## config.mk

```make
export PLATFORM = asap7
export DESIGN_NAME = seg_display_scan_flat
export DESIGN_NICKNAME = d
export VERILOG_FILES = /design/src/rtl/seg_display_scan_if.sv /design/src/rtl/seg_display_scan.sv /design/src/flat_wrapper.sv
export SDC_FILE = /design/constraint.sdc
export NUM_CORES = 1
export LEC_CHECK = 0
export ABC_CLOCK_PERIOD_IN_PS = 722
export BUFFER_PORTS_ARGS = -buffer_cell BUFx4_ASAP7_75t_R
export CAP_MARGIN = 10
export CORE_ASPECT_RATIO = 1.1
export CORE_MARGIN = 2
export CORE_UTILIZATION = 58
export CORNER = WC
export DETAILED_ROUTE_END_ITERATION = 10
export MAX_ROUTING_LAYER = M5
export PLACE_DENSITY = 0.82
export REMOVE_ABC_BUFFERS = 1
export SLEW_MARGIN = 0
export SYNTH_ARGS = -nofsm -noshare
export SYNTH_HDL_FRONTEND = slang
export SYNTH_SLANG_ARGS = --single-unit
export TNS_END_PERCENT = 5
```

## constraint.sdc

```tcl
# times in ps, capacitances in fF
create_clock -name clk -period 722 [get_ports clk]
set_clock_uncertainty 15 [all_clocks]
set_input_delay 72.2 -clock clk [delete_from_list [all_inputs] [get_ports clk]]
set_output_delay 72.2 -clock clk [all_outputs]
set_load 1 [all_outputs]
```

## src/rtl/seg_display_scan_if.sv

```systemverilog
// Display-path bundle between the CPU write-back producer and the 7-segment scanner.
// The producer (master) drives value/strobe/blanking; the scanner (slave) drives the display pins.
interface seg_display_scan_if;
  logic [31:0] data_in;
  logic        data_valid;
  logic        blank_lead;
  logic [7:0]  an;
  logic [6:0]  seg;
  logic        frame_tick;
  logic [31:0] shown_value;

  modport master (
    output data_in, data_valid, blank_lead,
    input  an, seg, frame_tick, shown_value
  );

  modport slave (
    input  data_in, data_valid, blank_lead,
    output an, seg, frame_tick, shown_value
  );
endinterface

```

## src/rtl/seg_display_scan.sv

```systemverilog
// 8-digit multiplexed active-low hex display scanner; new values double-buffered and swapped at frame boundaries.
// Outputs registered one cycle behind the slot counters; strobes are always accepted (no backpressure, last write wins).
module seg_display_scan #(
  parameter int REFRESH_DIV = 100000,
  parameter int GAP_CYCLES  = 8,
  parameter int CNT_W       = 17
) (
  input logic           clk,
  input logic           clr,
  seg_display_scan_if.slave bus
);

  typedef enum logic {S_GAP, S_ON} state_e;

  state_e           state_q, state_d;
  logic [CNT_W-1:0] div_q, div_d;
  logic [2:0]       idx_q, idx_d;
  logic [31:0]      shadow_q, shadow_d;
  logic             pending_q, pending_d;
  logic [31:0]      disp_q, disp_d;
  logic [7:0]       an_q, an_d;
  logic [6:0]       seg_q, seg_d;
  logic             tick_q, tick_d;

  logic       slot_end;
  logic       boundary;
  logic       lead_zero;
  logic [3:0] nibble;

  function automatic logic [6:0] hex7(input logic [3:0] n);
    case (n)
      4'h0: hex7 = 7'b1000000;
      4'h1: hex7 = 7'b1111001;
      4'h2: hex7 = 7'b0100100;
      4'h3: hex7 = 7'b0110000;
      4'h4: hex7 = 7'b0011001;
      4'h5: hex7 = 7'b0010010;
      4'h6: hex7 = 7'b0000010;
      4'h7: hex7 = 7'b1111000;
      4'h8: hex7 = 7'b0000000;
      4'h9: hex7 = 7'b0010000;
      4'hA: hex7 = 7'b0001000;
      4'hB: hex7 = 7'b0000011;
      4'hC: hex7 = 7'b1000110;
      4'hD: hex7 = 7'b0100001;
      4'hE: hex7 = 7'b0000110;
      default: hex7 = 7'b0001110;
    endcase
  endfunction

  always_comb begin
    state_d   = state_q;
    div_d     = div_q + CNT_W'(1);
    idx_d     = idx_q;
    shadow_d  = shadow_q;
    pending_d = pending_q;
    disp_d    = disp_q;
    an_d      = 8'hFF;
    seg_d     = 7'h7F;

    slot_end  = (div_q == CNT_W'(REFRESH_DIV - 1));
    boundary  = slot_end && (idx_q == 3'd7);
    tick_d    = boundary;
    nibble    = disp_q[{idx_q, 2'b00} +: 4];
    // Digit idx and everything above it is zero: treat the whole slot as a gap.
    lead_zero = bus.blank_lead && (idx_q != 3'd0) && ((disp_q >> {idx_q, 2'b00}) == 32'd0);

    if (slot_end) begin
      div_d = '0;
      idx_d = idx_q + 3'd1;
    end

    case (state_q)
      S_GAP:   if (div_q == CNT_W'(GAP_CYCLES - 1)) state_d = S_ON;
      default: if (slot_end) state_d = S_GAP;
    endcase

    if (state_q == S_ON && !lead_zero) begin
      an_d  = ~(8'b1 << idx_q);
      seg_d = hex7(nibble);
    end

    if (boundary && pending_q) begin
      disp_d    = shadow_q;
      pending_d = 1'b0;
    end
    // A strobe on the boundary cycle lands in the shadow after the old shadow swaps out.
    if (bus.data_valid) begin
      shadow_d  = bus.data_in;
      pending_d = 1'b1;
    end
  end

  always_ff @(posedge clk) begin
    if (clr) begin
      state_q   <= S_GAP;
      div_q     <= '0;
      idx_q     <= 3'd0;
      shadow_q  <= 32'd0;
      pending_q <= 1'b0;
      disp_q    <= 32'd0;
      an_q      <= 8'hFF;
      seg_q     <= 7'h7F;
      tick_q    <= 1'b0;
    end else begin
      state_q   <= state_d;
      div_q     <= div_d;
      idx_q     <= idx_d;
      shadow_q  <= shadow_d;
      pending_q <= pending_d;
      disp_q    <= disp_d;
      an_q      <= an_d;
      seg_q     <= seg_d;
      tick_q    <= tick_d;
    end
  end

  assign bus.an          = an_q;
  assign bus.seg         = seg_q;
  assign bus.frame_tick  = tick_q;
  assign bus.shown_value = disp_q;

endmodule

```

## src/flat_wrapper.sv

```systemverilog
// flat-port wrapper written by rule: the top's interface ports become plain ports
module seg_display_scan_flat 
#(
  parameter int REFRESH_DIV = 100000,
  parameter int GAP_CYCLES  = 8,
  parameter int CNT_W       = 17
)
  (clk, clr, bus_data_in, bus_data_valid, bus_blank_lead, bus_an, bus_seg, bus_frame_tick, bus_shown_value);
  seg_display_scan_if bus_i ();
  input logic clk;
  input logic clr;
  input wire logic [$bits(bus_i.data_in)-1:0] bus_data_in;
  input wire logic [$bits(bus_i.data_valid)-1:0] bus_data_valid;
  input wire logic [$bits(bus_i.blank_lead)-1:0] bus_blank_lead;
  output wire logic [$bits(bus_i.an)-1:0] bus_an;
  output wire logic [$bits(bus_i.seg)-1:0] bus_seg;
  output wire logic [$bits(bus_i.frame_tick)-1:0] bus_frame_tick;
  output wire logic [$bits(bus_i.shown_value)-1:0] bus_shown_value;
  assign bus_i.data_in = bus_data_in;
  assign bus_i.data_valid = bus_data_valid;
  assign bus_i.blank_lead = bus_blank_lead;
  assign bus_an = bus_i.an;
  assign bus_seg = bus_i.seg;
  assign bus_frame_tick = bus_i.frame_tick;
  assign bus_shown_value = bus_i.shown_value;
  seg_display_scan #(.REFRESH_DIV(REFRESH_DIV), .GAP_CYCLES(GAP_CYCLES), .CNT_W(CNT_W)) u_core (.clk(clk), .clr(clr), .bus(bus_i));
endmodule
```

After elaboration in Yosys (flattened, before gate mapping)
Memories as Yosys holds them, arrays and structs flattened. A register that Yosys moved wholly into a read port is not among the register bits.
Index checks and enable logic that the tools add are counted.
{"block": "word_totals", "reg_bits": 95, "rom_bits": 112, "output_inout_bits": 48, "elab_cells": 35, "memories": 1}
{"block": "classes", "addsub": 2, "n_eq_ne": 3, "shift": 3, "mux": 5, "bitwise_logic": 2, "n_reduce_logical": 11}
{"name": "(no name shown)", "words": 16, "word_bits": 7, "rd": 1, "rd_ports_with_merged_regs": 1, "wr": 0, "line": "seg_display_scan.sv:31", "text": "case (n)"}
{"operator": "32-bit zero test", "count": 1}
{"operator": "32-bit by 6-bit variable part select with 4-bit output", "count": 1}
{"operator": "32-bit by 5-bit >> shifter with 32-bit output", "count": 1}
{"operator": "17-bit by 1-bit adder with 17-bit output (second input constant)", "count": 1}
{"operator": "17-bit == test (second input constant)", "count": 1}
{"operator": "17-bit by 3-bit == test with 1-bit output (second input constant)", "count": 1}
{"operator": "8-bit NOT", "count": 1}
{"operator": "1-bit by 3-bit left shift with 8-bit output (first input constant)", "count": 1}
{"operator": "1-bit logical AND", "count": 5}
{"operator": "1-bit two-way mux", "count": 5}
{"operator": "2-bit OR reduction", "count": 2}
{"operator": "3-bit by 1-bit adder with 3-bit output (second input constant)", "count": 1}
{"operator": "3-bit == test (second input constant)", "count": 1}
{"operator": "3-bit nonzero test", "count": 1}
{"operator": "2-bit nonzero test", "count": 1}
{"operator": "1-bit zero test", "count": 1}
{"operator": "1-bit NOT", "count": 1}

Longest topological paths before layout
Gate-level depths: netlist of run 1.
{"block": "logic_depth", "ltp_word": 7, "mapped_depth": 11, "mapped_depth_nobuf": 7}

Worst setup path before layout of run 1
Ideal clock, no wire load.
{"block": "synth_path", "path_kind": "register to register", "startpoint": "register u_core.div_q[3]", "endpoint": "register u_core.div_q[16]", "arrival_time_ps": 578.4, "required_ps": 679.4, "path_slack_ps": 101.0, "stages_incl_launch_ff": 8, "synth_period_minus_slack_ps": 621.0, "path_cell_list": "DFFHQNx1 OR5x2 OR4x2 OR4x2 OR4x2 OR3x1 XOR2x2 AND2x4"}
{"block": "synth_via", "elab_chain_len": 2}
{"element": "start, declared", "line": "seg_display_scan.sv:16", "text": "logic [CNT_W-1:0] div_q, div_d;"}
{"element": "start signal, assigned", "line": "seg_display_scan.sv:107", "text": "div_q <= div_d;"}
{"element": "parallel branches: the longest is 2 deep, another holds 17-bit by 1-bit adder with 17-bit output"}
Parallel ways; which one is timed is not known.
A chain may end at the register's enable or synchronous reset.

Final worst setup path of run 1
{"block": "layout_path", "startpoint": "register u_core.div_q[0]", "endpoint": "register u_core.div_q[16]"}
Same word-level chain as after synthesis.

==> results of run 1 <==
[cell usage in the layout, fill, tap and decap left out, types with 4 or more instances in the layout]
master | Yosys | layout
DFFHQNx1 | 102 | 102
BUFx4 | 0 | 92
INVx1 | 89 | 87
NAND2x1 | 81 | 81
OA211x2 | 67 | 67
AND2x2 | 34 | 34
AND3x1 | 23 | 23
AO21x1 | 23 | 23
OR3x1 | 12 | 12
OR4x1 | 9 | 9
BUFx2 | 93 | 9
AND4x1 | 8 | 8
OAI21x1 | 7 | 7
AOI22x1 | 7 | 7
AND5x1 | 6 | 6
XOR2x2 | 5 | 5
OA21x2 | 5 | 5
OR4x2 | 4 | 4
[area by class of cell]
type	instances	share of cell area
well taps	86	0.03127
inverters	89	0.04908
flip-flops and latches	102	0.3708
clock inverters	3	0.005817
clock buffers	13	0.02127
multi-input cells	319	0.4065
repair buffers	93	0.1153
[worst max-delay path, stage by stage, from the launching register on]
cell and delay (ps):
DFFHQNx1 110, OR5x2 102, OR4x2 88, OR4x2 86
OR4x2 85, OR3x1 56, XOR2x2 54, AND2x4 26
[flip-flops by register name, summed over array words and instances, names as in the netlist]
name	flops
u_core.div_q	17
u_core.idx_q	3
u_core.bus.seg	7
u_core.bus.an	8
u_core.pending_q	1
u_core.bus.shown_value	32
u_core.state_q	1
u_core.shadow_q	32
u_core.bus.frame_tick	1
[worst min path at each step]
stage	from	endpoint	slack (ps)	cells after the start
after floorplan	clr	u_core.bus.frame_tick	53	1
after CTS	clr	u_core.bus.frame_tick	2	3
after detailed placement	u_core.div_q[13]	u_core.div_q[13]	89	2
final	bus_data_in[29]	u_core.shadow_q[29]	14	2
after global routing	bus_data_in[3]	u_core.shadow_q[3]	7	2
after global placement	u_core.div_q[2]	u_core.div_q[2]	86	2
[routing by layer]
| layer | vias up | track usage |
|---|---|---|
| M7 | - | - |
| M6 | 0 | - |
| M5 | 0 | 0.02516 |
| M4 | 55 | 0.03520 |
| M3 | 230 | 0.1178 |
| M2 | 2476 | 0.1437 |
| M1 | 1970 | - |
[power groups by stage]
stage          Clock, mW  Sequential [mW]  Combinational (mW)
2_1_floorplan          0            0.142              0.0108
3_3_place_gp           0            0.142              0.0152
3_5_place_dp           0            0.142              0.0154
4_1_cts           0.0803            0.137              0.0155
5_1_grt           0.0842            0.137              0.0164
6_report          0.0795            0.137              0.0156
[logic make-up after synthesis]
logic type / count (synthesis) / share of synthesized area
AND/OR/NAND/NOR: 191 / 0.2402
buffers and inverters: 187 / 0.1513
AO/OA/AOI/OAI: 119 / 0.1844
flip-flops: 102 / 0.4049
XOR/XNOR: 8 / 0.01747
adder cells (fa/ha/maj): 1 / 0.001786
[timing repair]
action	4_1_cts	5_1_grt
hold buffers	1	1
setup buffers	0	0
hold endpoints to repair	1	1
endpoints found under the setup margin	0	0
==> run summary, run 1 <==
Fin. Hold Viols - 0
drt drc - 0
top-area cell type share of the netlist area - 0.4049
Area Overhead vs Synth - 9.190%
Relative slew margins - 0.2883
cell with the most instances after synthesis - DFFHQNx1
Synth Register Bits - 102
wire length per cell - 1.753 µm
Worst Setup EP - u_core.div_q[16]
Peak Freq - 1556 MHz
CTS Buf Count - 9
P_int - 0.1798 mW
DRT antenna net count - 0
status - finished clean
pin count of the biggest net entering global routing - 50
Final Core Density - 0.6494
Synthesis Warnings - 1
final setup vio count - 0
synth cell count leaders - 102 x DFFHQNx1, 93 x BUFx2, 89 x INVx1
HPWL after DPL - 947 µm
Slew Viols, Final - 0
Fill cells - 665
actual slew at the worst max-slew pin - 227.7 ps
sequential share of the synthesized area - 0.4049
Placed Cells - 687
share of cells above drive strength 1 - 0.3829
RD Place Congestion - 0.6407
diode count - 0
Setup WS pre-CTS - 85.34 ps
Core Footprint - 123.5 µm²
Clock Sinks - 102
minimum hold slack - 13.99 ps
worst r2r src - u_core.div_q[0]
Net Sw Frac - 0.2188
die area - 232.7 µm²
global-route wire length before repair - 2021 µm
final WL - 1236 µm
post-CTS sizing - 0
R2R Setup Slk - 79 ps
Cell Pwr Density - 2888 nW/µm²
Die Y - 15.80 µm
crit path launch type - flip-flop
CTS clk-pin slew, worst paths - 45 ps
Crit Path Max Fanout - 6
die span in x - 14.73 µm
setup TNS - 0 ps
top sig layer - M5
setup ws final - 79.24 ps
total power - 0.2316 mW
clock share of power - 0.343
Worst EP required - 786 ps
Worst Setup Path Type - reg2reg
Multi-input gate area - 32.60 µm²
LEAKAGE - 1196 nW
Vias/cell - 6.711
sequential power share - 0.590
Finished Layout Cells - 705
mapped cell area - 73.45 µm²
worst-skew pair later-pin latency - 98 ps
Final Cycle Share - 0.8902
hold crit path type - in2reg
Total GRT Usage - 0.08495
RSZ-0062 raised after global routing - false
Main synth FF type - DFFHQNx1
# rows - 43
Psw - 0.05069 mW
R2R depth - 7
Vias - 4731
Critical Path Sink Type - flip-flop
number of global-route vias before repair - 4374
Synth Area per Inst - 0.1208 µm²
MaxCap Viol Count - 0
Initial Utilization - 0.5947
asr flop ratio synth - 0
WL M2 - 481 µm
finished layout cell area - 80.20 µm²
most area-hungry cell type in the Yosys netlist - DFFHQNx1
CTS tree - done
I/O pin count - 84
placed standard-cell area - 77.89 µm²
wire length on M4 - 124 µm
WL M3 - 572 µm
clk buf depth - 2
synth top area cells - DFFHQNx1 40%, OA211x2 11%, NAND2x1 9.6%
Setup crit start - u_core.div_q[0]
Combinational Power Share - 0.067
grt ovf - 0
CTS Root Cell - BUFx4
drt initial violations - 125
H-tree Lvls - 3
RR Endpoint - u_core.div_q[16]
min Tclk post-route - 642.8 ps
Critical Path AT - 707 ps
register area - 29.74 µm²
Syn Inst Count - 608
library cells used by synthesis - 33
peak supply drop - 0.002336 V
I/O Buffers - 83
nets - 650
DRT Pass-1 Iters - 3
No activity file was read; power rests on OpenSTA's default activity.
==> run 2, diff against run 1 <==
- PLACE_DENSITY: 0.82 -> 0.89
==> run 2 against run 1 <==
Clock power rose by 5.9%. Combinational power barely moved. Sequential cell count unchanged. Sequential share of layout area is essentially flat. Total power grew 2.0%. Die area stayed put. Sequential power about the same. Via count about the same. Critical path type unchanged. Highest routed layer unchanged.
==> run summary, run 2 (synthesized netlist as in run 1, its figures left out) <==
status - finished clean
P_int - 0.1847 mW
setup ws final - 79.42 ps
share of cells above drive strength 1 - 0.3789
Slew Viols, Final - 0
hold crit path type - in2reg
Worst Setup Path Type - reg2reg
leading cell types in the layout, fill and taps excluded - 102 x DFFHQNx1, 92 x BUFx4, 87 x INVx1, 81 x NAND2x1, 67 x OA211x2
number of global-route vias before repair - 4381
crit path launch type - flip-flop
clock share of power - 0.356
finished layout cell area - 80.15 µm²
Multi-input gate area - 32.60 µm²
Vias - 4727
Critical Path AT - 705 ps
final WL - 1252 µm
CTS Root Cell - BUFx4
Critical Path Sink Type - flip-flop
I/O pin count - 84
most common cell after layout, fill and taps aside - DFFHQNx1
# rows - 43
setup bufs post-CTS - 0
grt ovf - 0
post-CTS sizing - 0
I/O Buffers - 83
MaxCap Viol Count - 0
Core Footprint - 123.5 µm²
die span in x - 14.73 µm
Total GRT Usage - 0.08507
CTS tree - done
Setup WS pre-CTS - 83.22 ps
Final Cycle Share - 0.8900
RD Place Congestion - 0.6386
worst-skew pair later-pin latency - 97 ps
setup TNS - 0 ps
Area Overhead vs Synth - 9.111%
Combinational Power Share - 0.066
actual slew at the worst max-slew pin - 242.2 ps
total power - 0.2364 mW
RSZ-0062 raised after global routing - false
HPWL after DPL - 955.9 µm
placed standard-cell area - 77.73 µm²
Psw - 0.05049 mW
die area - 232.7 µm²
Fin. Hold Viols - 0
Fill cells - 638
global-route wire length before repair - 2005 µm
final setup vio count - 0
CTS clk-pin slew, worst paths - 41 ps
Net Sw Frac - 0.2136
minimum hold slack - 8.975 ps
diode count - 0
min Tclk post-route - 642.6 ps
DRT antenna net count - 0
CTS Hold Bufs - 1
CTS Buf Count - 9
wire length per cell - 1.786 µm
Cell Pwr Density - 2949 nW/µm²
register area - 29.74 µm²
Crit Path Max Fanout - 6
Relative slew margins - 0.2432
Peak Freq - 1556 MHz
Worst EP required - 785 ps
Vias/cell - 6.743
pin count of the biggest net entering global routing - 65
Initial Utilization - 0.5947
Clock Sinks - 102
nets - 646
clk buf depth - 2
drt initial violations - 124
sequential power share - 0.578
DRT Pass-1 Iters - 4
LEAKAGE - 1196 nW
peak supply drop - 0.002227 V
Die Y - 15.80 µm
drt drc - 0
H-tree Lvls - 3
-- run 2: final timing paths --
path / slack, ps / cells past startpoint / to / start
max: 79 / 7 / u_core.div_q[16] / u_core.div_q[3]
min reg2reg: 88 / 2 / u_core.div_q[2] / u_core.div_q[2]
max reg2reg: 79 / 7 / u_core.div_q[16] / u_core.div_q[3]
min: 9 / 3 / u_core.bus.frame_tick / clr
-- run 2: area by class of cell --
cell class,instances,area share
multi-input cells,319,0.4068
flip-flops and latches,102,0.3711
repair buffers,89,0.1124
inverters,89,0.04912
well taps,86,0.03129
clock buffers,14,0.02438
clock inverters,2,0.004912
-- run 2: power groups by stage --
stage          Combinational (mW)  Clock (mW)  Sequential [mW]
3_3_place_gp               0.0152           0            0.142
3_5_place_dp               0.0155           0            0.142
2_1_floorplan              0.0108           0            0.142
6_report                   0.0156      0.0842            0.137
5_1_grt                    0.0163      0.0887            0.137
4_1_cts                    0.0156      0.0848            0.137
-- run 2: worst max-delay path, cell delays in order (launching register included) --
cell      delay, ps
DFFHQNx1        104
OR5x2           109
OR4x2            88
OR4x2            87
OR4x2            85
OR3x1            56
XOR2x2           54
AND2x4           26
-- run 2: per-layer routing --
layer  GRT usage  share of wire  wire (µm)  vias up
M1             -              -          -     1962
M2        0.1376           0.37        468     2457
M3        0.1274           0.48        600      252
M4       0.02649          0.096        120       56
M5       0.02863          0.050         63        0
M6             -              0          0        0
M7             -              0          0        -
-- run 2: stage by stage --
step	utilization	std cells
after global placement	0.6293	684
after floorplan	-	510
after global routing	0.6489	701
after CTS	0.6489	701
after detailed placement	0.6293	684
final	0.6489	701
==> run 3, diff against run 2 <==
--- a/config.mk
+++ b/config.mk
@@ -16,3 +16,3 @@
 export MAX_ROUTING_LAYER = M5
-export PLACE_DENSITY = 0.89
+export PLACE_DENSITY = 0.9
 export REMOVE_ABC_BUFFERS = 1
--- a/constraint.sdc
+++ b/constraint.sdc
@@ -5,2 +5,2 @@
 set_output_delay 72.2 -clock clk [all_outputs]
-set_load 1 [all_outputs]
+set_load 5 [all_outputs]
==> run 3 against run 2 <==
Sequential power is essentially flat. Design area is essentially flat. Non-clock buffer count increased by 2. Fmax fell by 0.23%. Global-route usage rose by 0.099 points. Setup slack got worse by 1.5 ps. Clock power shrank 4.2%. Total power down 1.4%. Critical path type unchanged. Final cell count grew 0.29%. Utilization about the same. Die area stayed put. Largest cell class unchanged. Sequential share of layout area about the same.
==> run summary, run 3 (synthesized netlist as in run 1, its figures left out) <==
status - finished clean
Peak Freq - 1553 MHz
drt drc - 0
Critical Path AT - 708 ps
Relative slew margins - 0.3698
global-route wire length before repair - 2047 µm
DRT antenna net count - 0
LEAKAGE - 1193 nW
Worst Setup Path Type - reg2reg
Fin. Hold Viols - 0
DRT Pass-1 Iters - 4
leading cell types in the layout, fill and taps excluded - 102 x DFFHQNx1, 92 x BUFx4, 87 x INVx1, 81 x NAND2x1, 67 x OA211x2
finished layout cell area - 80.12 µm²
I/O pin count - 84
Initial Utilization - 0.5947
placed standard-cell area - 77.73 µm²
number of global-route vias before repair - 4481
wire length on M4 - 116 µm
nets - 648
crit path launch type - flip-flop
final WL - 1257 µm
CTS Hold Bufs - 1
min Tclk post-route - 644.1 ps
CTS tree - done
setup TNS - 0 ps
diode count - 0
MaxCap Viol Count - 0
Cell Pwr Density - 2907 nW/µm²
RR Endpoint - u_core.div_q[16]
CTS clk-pin slew, worst paths - 44 ps
Die Y - 15.80 µm
WHS Endpoint - u_core.shadow_q[14]
die span in x - 14.73 µm
Core Footprint - 123.5 µm²
R2R Setup Slk - 78 ps
register area - 29.74 µm²
actual slew at the worst max-slew pin - 201.7 ps
die area - 232.7 µm²
Worst EP required - 785 ps
hold wc startpoint - bus_data_in[14]
pin count of the biggest net entering global routing - 46
Final Cycle Share - 0.8920
peak supply drop - 0.001971 V
clk buf depth - 2
# rows - 43
Area Overhead vs Synth - 9.071%
I/O Buffers - 83
Setup crit start - u_core.div_q[0]
setup bufs post-CTS - 0
Vias - 4704
Finished Layout Cells - 703
HPWL after DPL - 977.1 µm
Crit Path Max Fanout - 6
RD Place Congestion - 0.6219
CTS Root Cell - BUFx4
WL M2 - 463 µm
worst-skew pair later-pin latency - 97 ps
Fill cells - 625
minimum hold slack - 15.49 ps
R2R depth - 7
Total GRT Usage - 0.08606
Multi-input gate area - 32.60 µm²
Clock Sinks - 102
share of cells above drive strength 1 - 0.3809
worst r2r src - u_core.div_q[0]
hold crit path type - in2reg
most common cell after layout, fill and taps aside - DFFHQNx1
H-tree Lvls - 3
Slew Viols, Final - 0
Critical Path Sink Type - flip-flop
wire length per cell - 1.788 µm
Vias/cell - 6.691
WL M3 - 615 µm
Placed Cells - 685
hold path cells - 2
Final Core Density - 0.6487
drt initial violations - 180
post-CTS sizing - 0
CTS Buf Count - 9
RSZ-0062 raised after global routing - false
final setup vio count - 0
grt ovf - 0
## run 3: worst max-delay path, cell delays in order, from the launching register on
cell and delay, ps:
DFFHQNx1 111, OR5x2 103, OR4x2 88, OR4x2 85, OR4x2 85, OR3x1 57, XOR2x2 55, AND2x4 27
## run 3: power by group
group	leakage, nW	total, mW	switching, mW	internal [mW]
registers	280	0.137	0.00240	0.134
logic	877	0.0156	0.00588	0.00885
clock network	35.7	0.0807	0.0428	0.0379
total	1190	0.233	0.0511	0.181
## run 3: layout make-up
class,instances,area share
flip-flops and latches,102,0.3712
inverters,89,0.04914
repair buffers,91,0.1134
clock inverters,2,0.005278
well taps,86,0.03130
multi-input cells,319,0.4069
clock buffers,14,0.02275
## run 3: layer usage
metal | part of all wire | global-route usage | up-vias
M1 | - | - | 1966
M2 | 0.37 | 0.1375 | 2459
M3 | 0.49 | 0.1302 | 224
M4 | 0.092 | 0.03025 | 55
M5 | 0.049 | 0.02533 | 0
M6 | 0 | - | 0
M7 | 0 | - | -
## run 3: worst max-delay path by stage
stage | endpoint | slack, ps
after global routing | u_core.div_q[16] | 67
after global placement | u_core.div_q[16] | 94
after CTS | u_core.div_q[16] | 79
after detailed placement | u_core.div_q[16] | 81
after floorplan | u_core.bus.shown_value[0] | -33
final | u_core.div_q[16] | 78
## run 3: per-stage QoR
stage / total power, mW / worst slack (ps)
2_1_floorplan: 0.1528 / -32.62
3_3_place_gp: 0.1573 / 93.65
3_5_place_dp: 0.1578 / 81.44
4_1_cts: 0.2336 / 78.51
5_1_grt: 0.2384 / 66.55
6_report: 0.2329 / 77.94
